--- config.mk ---
export PLATFORM = ihp-sg13g2
export DESIGN_NAME = instruction_fetch_unit
export DESIGN_NICKNAME = d
export VERILOG_FILES = /design/src/rtl/instruction_fetch_unit.sv
export SDC_FILE = /design/constraint.sdc
export NUM_CORES = 1
export LEC_CHECK = 0
export BUFFER_PORTS_ARGS = -buffer_cell sg13g2_buf_1
export CORE_AREA = 18 18 152 89
export DETAILED_ROUTE_END_ITERATION = 7
export DIE_AREA = 0 0 170 107
export PLACE_DENSITY = 0.82
export SETUP_SLACK_MARGIN = 0.4
export SYNTH_ARGS = -nofsm -noshare
export SYNTH_HDL_FRONTEND = slang
export SYNTH_SLANG_ARGS = --single-unit
--- constraint.sdc ---
create_clock -name clk -period 2.9 [get_ports clk]
set_input_delay 0.29 -clock clk [delete_from_list [all_inputs] [get_ports clk]]
set_output_delay 0.29 -clock clk [all_outputs]
set_load 0.1 [all_outputs]
--- src/rtl/instruction_fetch_unit.sv ---
// Fetch stage: PC, synchronous-ROM pipeline and issue registers feeding the instruction register.
// Bubbles (is_void=1) cover reset, jump and halt so no wrong-path word is ever issued valid.
module instruction_fetch_unit #(
  parameter int ADDR_W       = 10,
  parameter int INS_W        = 22,
  parameter int RESET_VECTOR = 0
) (
  input  logic              clk,
  input  logic              reset,
  input  logic              stall,
  input  logic              jump_en,
  input  logic [ADDR_W-1:0] jump_addr,
  input  logic              halt,
  input  logic              resume,
  output logic [ADDR_W-1:0] rom_addr,
  output logic              rom_en,
  input  logic [INS_W-1:0]  rom_data,
  output logic [INS_W-1:0]  ins_out,
  output logic              increment,
  output logic              is_void,
  output logic [ADDR_W-1:0] pc_issue,
  output logic              halted
);

  typedef enum logic {RUN = 1'b0, HALTED = 1'b1} state_t;

  state_t            state;
  logic [ADDR_W-1:0] pc;
  logic [ADDR_W-1:0] pc_d;
  logic              v_d;

  assign rom_addr = pc;
  assign rom_en   = ~stall;

  always_ff @(posedge clk) begin
    if (reset) begin
      pc        <= ADDR_W'(RESET_VECTOR);
      pc_d      <= '0;
      v_d       <= 1'b0;
      state     <= RUN;
      ins_out   <= '0;
      increment <= 1'b0;
      is_void   <= 1'b1;
      pc_issue  <= '0;
      halted    <= 1'b0;
    end else if (stall) begin
      increment <= 1'b0;
    end else begin
      case (state)
        RUN: begin
          ins_out   <= rom_data;
          pc_issue  <= pc_d;
          increment <= 1'b1;
          pc_d      <= pc;
          if (jump_en) begin
            is_void <= 1'b1;
            pc      <= jump_addr;
            v_d     <= 1'b0;
          end else if (halt) begin
            is_void <= ~v_d;
            v_d     <= 1'b1;
            state   <= HALTED;
            halted  <= 1'b1;
          end else begin
            is_void <= ~v_d;
            pc      <= pc + ADDR_W'(1);
            v_d     <= 1'b1;
          end
        end
        HALTED: begin
          increment <= 1'b1;
          if (resume) begin
            ins_out  <= rom_data;
            is_void  <= 1'b0;
            pc_issue <= pc_d;
            pc       <= pc + ADDR_W'(1);
            pc_d     <= pc;
            // The ROM re-reads mem[pc] on this edge, so the word behind rom_data is a repeat.
            v_d      <= 1'b0;
            state    <= RUN;
            halted   <= 1'b0;
          end else begin
            is_void <= 1'b1;
          end
        end
        default: state <= RUN;
      endcase
    end
  end

endmodule
==> results of run 1 <==
where the power goes:
part           internal [mW]  switching [mW]  total [mW]
clock                  0.422           0.229       0.651
sequential              1.10          0.0163        1.12
combinational         0.0433           0.173       0.217
area by class of cell:
class | count | area (um^2) | share of cell area (%)
clock buffers | 17 | 392 | 6.28
clock inverters | 7 | 38.1 | 0.610
inverters | 7 | 38.1 | 0.610
multi-input cells | 212 | 1780 | 28.5
flip-flops and latches | 57 | 2790 | 44.7
tie cells | 57 | 414 | 6.63
repair buffers | 109 | 791 | 12.7
layer usage:
| metal | vias up | track usage [%] | wire (um) |
|---|---|---|---|
| Metal1 | 1313 | - | - |
| Metal2 | 1082 | 19.1 | 5000 |
| Metal3 | 35 | 12.8 | 4590 |
| Metal4 | 2 | 0.0529 | 184 |
| Metal5 | - | 0 | 26 |
synth_stat cells, types with 2 or more instances:
master,instances,area (um^2)
sg13g2_a21oi_1,58,526
sg13g2_a221oi_1,3,43.5
sg13g2_a22oi_1,5,54.2
sg13g2_and2_1,3,27.2
sg13g2_buf_1,11,79.8
sg13g2_buf_2,7,63.5
sg13g2_buf_8,2,47.2
sg13g2_dfrbpq_1,57,2790
sg13g2_inv_1,7,38.1
sg13g2_nand2_1,90,653
sg13g2_nand2b_1,8,72.6
sg13g2_nand3_1,4,36.3
sg13g2_nor2_1,15,109
sg13g2_nor2b_1,2,18.1
sg13g2_nor3_1,6,54.4
sg13g2_o21ai_1,13,118
cells in the final DEF (no fill, tap or decap), drive strengths merged:
cell type  Yosys  routed
a22oi          5       5
nand2         90      90
tiehi          1      57
inv            7      14
buf           20     126
dfrbpq        57      57
nor3           6       6
a21oi         59      59
a21o           1       1
nand3          4       4
nor2b          2       2
a221oi         3       3
and2           3       3
nor2          16      16
o21ai         13      13
nand4          1       1
nand2b         9       9
path summary, 6_finish.rpt:
check                                     startpoint                        to  slack, ns
worst max register to register    state$_SDFFE_PP0N_  pc_issue[5]$_SDFFE_PP0P_       1.56
worst min register to register  pc_d[7]$_SDFFE_PP0P_  pc_issue[7]$_SDFFE_PP0P_       0.29
worst max-delay path              state$_SDFFE_PP0N_  pc_issue[5]$_SDFFE_PP0P_       1.56
worst min-delay path                     rom_data[0]   ins_out[0]$_SDFFE_PP0P_       0.13
cells by family after synthesis:
logic type / after synthesis / share of synthesized area [%]
AND/OR/NAND/NOR: 131 / 21.0
other: 1 / 0.151
flip-flops: 57 / 58.1
AO/OA/AOI/OAI: 81 / 16.0
buffers and inverters: 27 / 4.76
metrics by stage:
step | setup WS [ns] | std cells
global placement | 1.46 | 442
floorplan | 1.51 | 353
finish | 1.56 | 466
global route | 1.46 | 466
CTS | 1.56 | 466
detailed placement | 1.47 | 442
state kept, by name, indices dropped and copies added, names as in the netlist:
register	cells
pc_d	10
halted	1
ins_out	22
is_void	1
pc_issue	10
rom_addr	10
increment	1
v_d	1
state	1
critical path: stages (launching register included):
cell and delay (ns):
sg13g2_dfrbpq_1 0.27, sg13g2_inv_1 0.13, sg13g2_o21ai_1 0.23, sg13g2_buf_1 0.21, sg13g2_buf_1 0.19, sg13g2_nand2_1 0.09, sg13g2_a21oi_1 0.09
==> results.rst, run 1 <==
.. list-table::
   :header-rows: 1

   * - Metric
     - Value
   * - Number of well taps
     - 0
   * - Via density per instance
     - 5.22
   * - Maximum number of pins on one net before global-route repair
     - 17
   * - Worst-case clock skew
     - 0.00522 ns
   * - Via count of the first global-routing pass
     - 2519
   * - Max-fanout violation count
     - 1
   * - IR Drop Worst-Case VDD
     - 10.8 mV
   * - Final instance area
     - 0.00624 mm^2
   * - Worst hold-check path type
     - in2reg
   * - Worst Setup Start Kind
     - flip-flop
   * - Post-synthesis sequential area ratio
     - 58.1%
   * - Fraction of final layout cells sized beyond drive strength 1
     - 4.29%
   * - Detailed placement HPWL
     - 7700 um
   * - Number of storage elements in the synthesis netlist
     - 57
   * - Peak Freq
     - 746 MHz
   * - Power consumption
     - 1.99 mW
   * - Count of unique library cells instantiated by Yosys
     - 22
   * - Die width
     - 170 um
   * - CTS Sinks
     - 57
   * - Count of standard-cell rows
     - 18
   * - Count of final setup violators
     - 0
   * - Routability congestion estimate
     - 0.507
   * - Final net count
     - 499
   * - Mapped cell area
     - 0.00480 mm^2
   * - CTS root buf
     - sg13g2_buf_4
   * - Number of cells traversed by the worst hold path
     - 3
   * - Drt initial violations
     - 129
   * - Highest fanout seen on the critical path
     - 8
   * - Remaining max-slew budget at the tightest pin
     - 82.8%
   * - Remaining global-route overflow
     - 0
   * - Number of cells on the worst reg-to-reg path
     - 6
   * - IO Count
     - 84
   * - Resized cells post-CTS
     - 0
   * - Endpoint type of the worst setup path
     - flip-flop
   * - Cts hold-fix bufs
     - 0
   * - Status
     - finished with violations
   * - Final core utilization
     - 68.7%
   * - Unrepaired setup endpoints after global routing
     - false
   * - Placed Area
     - 0.00581 mm^2
   * - Count of port buffers added during placement
     - 83
   * - Syn. warnings
     - 1
   * - Tightest hold margin
     - 0.130 ns
   * - Lkg Pwr
     - 198 nW
   * - Number of filler cells placed in the layout
     - 488
   * - Post-layout min period
     - 1.34 ns
   * - Wirelength per Cell
     - 21.0 um
   * - Final period util
     - 46.2%
   * - Diode count
     - 0
   * - Area inside the core boundary
     - 0.00908 mm^2
   * - Least-Margin Pin Slew
     - 0.432 ns
   * - Number of antenna violations at the first check in global routing
     - 0
   * - Clock slew at reported path FFs
     - 0.03 ns
   * - Drt total wl
     - 9800 um
   * - Clock network latency to the later pin of the worst-skew pair
     - 0.33 ns
   * - Accumulated negative setup slack
     - 0 ns
   * - Most used flip-flop cell after synthesis
     - sg13g2_dfrbpq_1
   * - Hold Violations, Final
     - 0
   * - Global-route wire length before repair
     - 15700 um
   * - Total count of max-transition violations in the final report
     - 0
   * - Total routing resource utilization after global routing
     - 7.77%
   * - Synthesis-to-layout area growth
     - 29.9%
   * - CTS tree
     - done
   * - Post-CTS setup repair buffer count
     - 0
   * - Router iterations before antenna repair
     - 4
   * - Number of levels the H-tree was split into
     - 4
   * - Die footprint
     - 0.0182 mm^2
   * - Violations in the final reports
     - fanout limit
   * - Data required, critical path
     - 3.10 ns
   * - Power per cell area
     - 318 mW/mm^2
   * - Number of clock buffers inserted by TritonCTS
     - 17
   * - Initial Utilization
     - 52.9%
   * - Worst endpoint data arrival time
     - 1.54 ns
   * - DRC Markers
     - 0
   * - Antenna Nets Post-Route
     - 0
   * - Vias post-DR
     - 2432
   * - Type of the worst setup path
     - reg2reg
   * - Instance count of the mapped netlist
     - 297
   * - # Max-Cap Violations
     - 0
   * - Die H
     - 107 um
   * - Largest buffer count on any clock path
     - 2
   * - Syn Area/Cell
     - 16.2 um^2
No activity file was read; power rests on OpenSTA's default activity.
==> run 2: changes to the inputs <==
--- a/config.mk
+++ b/config.mk
@@ -6,10 +6,10 @@
 export NUM_CORES = 1
 export LEC_CHECK = 0
 export BUFFER_PORTS_ARGS = -buffer_cell sg13g2_buf_1
-export CORE_AREA = 18 18 152 89
+export CORE_AREA = 18 18 162 94
 export DETAILED_ROUTE_END_ITERATION = 7
-export DIE_AREA = 0 0 170 107
-export PLACE_DENSITY = 0.82
+export DIE_AREA = 0 0 180 112
+export PLACE_DENSITY = 0.75
 export SETUP_SLACK_MARGIN = 0.4
 export SYNTH_ARGS = -nofsm -noshare
 export SYNTH_HDL_FRONTEND = slang
==> constraint.sdc (replaced) <==
create_clock -name clk -period 1.2 [get_ports clk]
set_input_delay 0.12 -clock clk [delete_from_list [all_inputs] [get_ports clk]]
set_output_delay 0.12 -clock clk [all_outputs]
set_load 0.1 [all_outputs]
==> run 2 against run 1 <==
  * The run still ends with fanout limit unresolved
  * Worst hold slack got worse by 0.12 ns
  * Clock skew is 0.0014 ns lower
  * Largest cell class is now buffers
  * Sequential power increased by 140%
  * Largest power group is now clock
  * Maximum frequency up 18%
==> results.rst, run 2 (synthesis gave the netlist of run 1 again) <==
.. list-table::
   :header-rows: 1

   * - Metric
     - Value
   * - Die H
     - 112 um
   * - Max-fanout violation count
     - 1
   * - Initial Utilization
     - 46.6%
   * - Worst endpoint data arrival time
     - 1.30 ns
   * - Via density per instance
     - 5.88
   * - Worst hold-check path type
     - in2reg
   * - Number of antenna violations at the first check in global routing
     - 0
   * - Combinational fraction of design power
     - 15.0%
   * - Count of standard-cell rows
     - 19
   * - Commonest cells after routing, fill and taps aside
     - sg13g2_buf_1, sg13g2_nand2_2, sg13g2_tiehi
   * - IO Count
     - 84
   * - Number of cells on the worst reg-to-reg path
     - 6
   * - Highest fanout seen on the critical path
     - 5
   * - Placement-stage worst setup slack
     - 0.0765 ns
   * - Multi-input gate area
     - 0.00230 mm^2
   * - Clock power share
     - 43.8%
   * - Count of final setup violators
     - 0
   * - Type of the worst setup path
     - reg2reg
   * - Number of cells traversed by the worst hold path
     - 3
   * - IR Drop Worst-Case VDD
     - 5.42 mV
   * - Number of filler cells placed in the layout
     - 239
   * - Router iterations before antenna repair
     - 5
   * - Remaining max-slew budget at the tightest pin
     - 83.1%
   * - Antenna Nets Post-Route
     - 0
   * - Area taken by flip-flops and latches
     - 0.00282 mm^2
   * - Setup WS post-layout
     - 0.0636 ns
   * - Largest buffer count on any clock path
     - 2
   * - Violations in the final reports
     - fanout limit
   * - Worst-case clock skew
     - 0.00383 ns
   * - Worst stage delay on the critical path
     - 0.19 ns
   * - Number of flip-flops in the largest register
     - 22
   * - Hold Violations, Final
     - 0
   * - Detailed placement HPWL
     - 8170 um
   * - Lkg Pwr
     - 193 nW
   * - Peak Freq
     - 880 MHz
   * - Remaining global-route overflow
     - 0
   * - Power dissipated by switching net loads
     - 1.46 mW
   * - Unrepaired setup endpoints after global routing
     - true
   * - Number of clock buffers inserted by TritonCTS
     - 17
   * - Least-Margin Pin Slew
     - 0.423 ns
   * - Drt total wl
     - 16800 um
   * - Total count of max-transition violations in the final report
     - 0
   * - Worst Setup Start Kind
     - flip-flop
   * - Number of well taps
     - 0
   * - Via count of the first global-routing pass
     - 2884
   * - Routability congestion estimate
     - 0.521
   * - Part of the power in registers
     - 41.2%
   * - CTS tree
     - done
   * - Diode count
     - 0
   * - Data required, critical path
     - 1.36 ns
   * - Most frequent standard cell in the layout excluding fill and tap cells
     - sg13g2_buf_1
   * - Endpoint type of the worst setup path
     - flip-flop
   * - Chain of cells forming the critical path
     - nand4_1 > buf_4 > o21ai_1 > nand3_1 > o21ai_1 > a21oi_1
   * - # Max-Cap Violations
     - 0
   * - Clock slew at reported path FFs
     - 0.03 ns
   * - Synthesis-to-layout area growth
     - 94.5%
   * - Cell with the most instances on the worst path
     - sg13g2_o21ai_1
   * - Die width
     - 180 um
   * - Global-route wire length before repair
     - 19400 um
   * - Clock network latency to the later pin of the worst-skew pair
     - 0.29 ns
   * - Die footprint
     - 0.0202 mm^2
   * - Power consumption
     - 6.65 mW
   * - DRC Markers
     - 0
   * - Count of port buffers added during placement
     - 83
   * - CTS Sinks
     - 57
   * - Accumulated negative setup slack
     - 0 ns
   * - Number of levels the H-tree was split into
     - 4
   * - Sw Ratio
     - 21.9%
   * - Fraction of final layout cells sized beyond drive strength 1
     - 43.6%
   * - Wirelength per Cell
     - 30.7 um
   * - CTS root buf
     - sg13g2_buf_8
   * - Maximum number of pins on one net before global-route repair
     - 17
   * - Final net count
     - 571
   * - Area inside the core boundary
     - 0.0103 mm^2
   * - Cell-internal power
     - 5.19 mW
   * - Final period util
     - 94.7%
   * - Largest register by flop count
     - ins_out
   * - Post-layout min period
     - 1.14 ns
   * - Vias post-DR
     - 3208
   * - Slowest cell on the critical path
     - sg13g2_dfrbpq_2
   * - Power per cell area
     - 712 mW/mm^2
   * - Status
     - finished with violations
   * - Total routing resource utilization after global routing
     - 8.62%
   * - Drt initial violations
     - 247
-- run 2: changes by cell type in the layout (fill, tap and decap cells not counted), sizes merged --
cell,change
dlygate4sd3,+14
buf,+66
-- run 2: cell type report --
cell class,count,area share [%]
timing repair buffer,181,31.2
inverter,7,0.602
sequential,57,30.1
tie,57,4.43
clock buffer,25,8.64
clock inverter,7,0.408
multi-input combinational,212,24.6
-- run 2: power by group through the flow --
stage | registers [mW] | clock network (mW) | logic, mW
global placement | 2.74 | 0 | 0.539
finish | 2.74 | 2.91 | 0.997
CTS | 2.72 | 2.88 | 0.751
detailed placement | 2.74 | 0 | 0.546
global route | 2.74 | 3.03 | 1.04
floorplan | 2.96 | 0 | 0.209
-- run 2: per-stage QoR --
| step | instance area [um^2] | utilization [%] | hold slack (ns) | instances |
|---|---|---|---|---|
| 2_1_floorplan | 5370 | - | 0.226 | 353 |
| 3_3_place_gp | 5990 | 58.1 | 0.262 | 453 |
| 3_5_place_dp | 5990 | 58.1 | 0.269 | 453 |
| 4_1_cts | 8140 | 79.0 | -0.0312 | 527 |
| 5_1_grt | 9350 | 90.7 | 0.00172 | 546 |
| 6_report | 9350 | 90.7 | 0.0116 | 546 |
-- run 2: critical path: cells and delay by family (launching register included) --
kind	cells	cell delay, ns
and+or+nand+nor	2	0.30
buffers and inverters	1	0.13
DFF	1	0.19
AOI/OAI and AO/OA	3	0.39
-- run 2: worst paths after layout --
path                                 start                  endpoint  slack, ns
setup / recovery  rom_addr[3]$_SDFFE_PP0P_  rom_addr[8]$_SDFFE_PP0P_       0.06
hold / removal                 rom_data[3]   ins_out[3]$_SDFFE_PP0P_       0.01
setup reg to reg  rom_addr[3]$_SDFFE_PP0P_  rom_addr[8]$_SDFFE_PP0P_       0.06
hold reg to reg       pc_d[9]$_SDFFE_PP0P_      pc_d[9]$_SDFFE_PP0P_       0.30
-- run 2: metal layers --
| metal | global-route usage (%) | wire [um] | up-vias |
|---|---|---|---|
| Metal1 | - | - | 1466 |
| Metal4 | 0.139 | 1540 | 0 |
| Metal3 | 14.2 | 6890 | 231 |
| Metal2 | 21.1 | 8350 | 1511 |
| Metal5 | 0 | 0 | - |
-- run 2: repair_timing --
item | in CTS | in global routing
hold buffers | 11 | 3
resized for setup | 168 | 153
hold endpoints to repair | 12 | 3
setup buffers | 31 | 16
endpoints found under the setup margin | 98 | 92
pin swaps | 29 | 39
gates cloned | 0 | 0
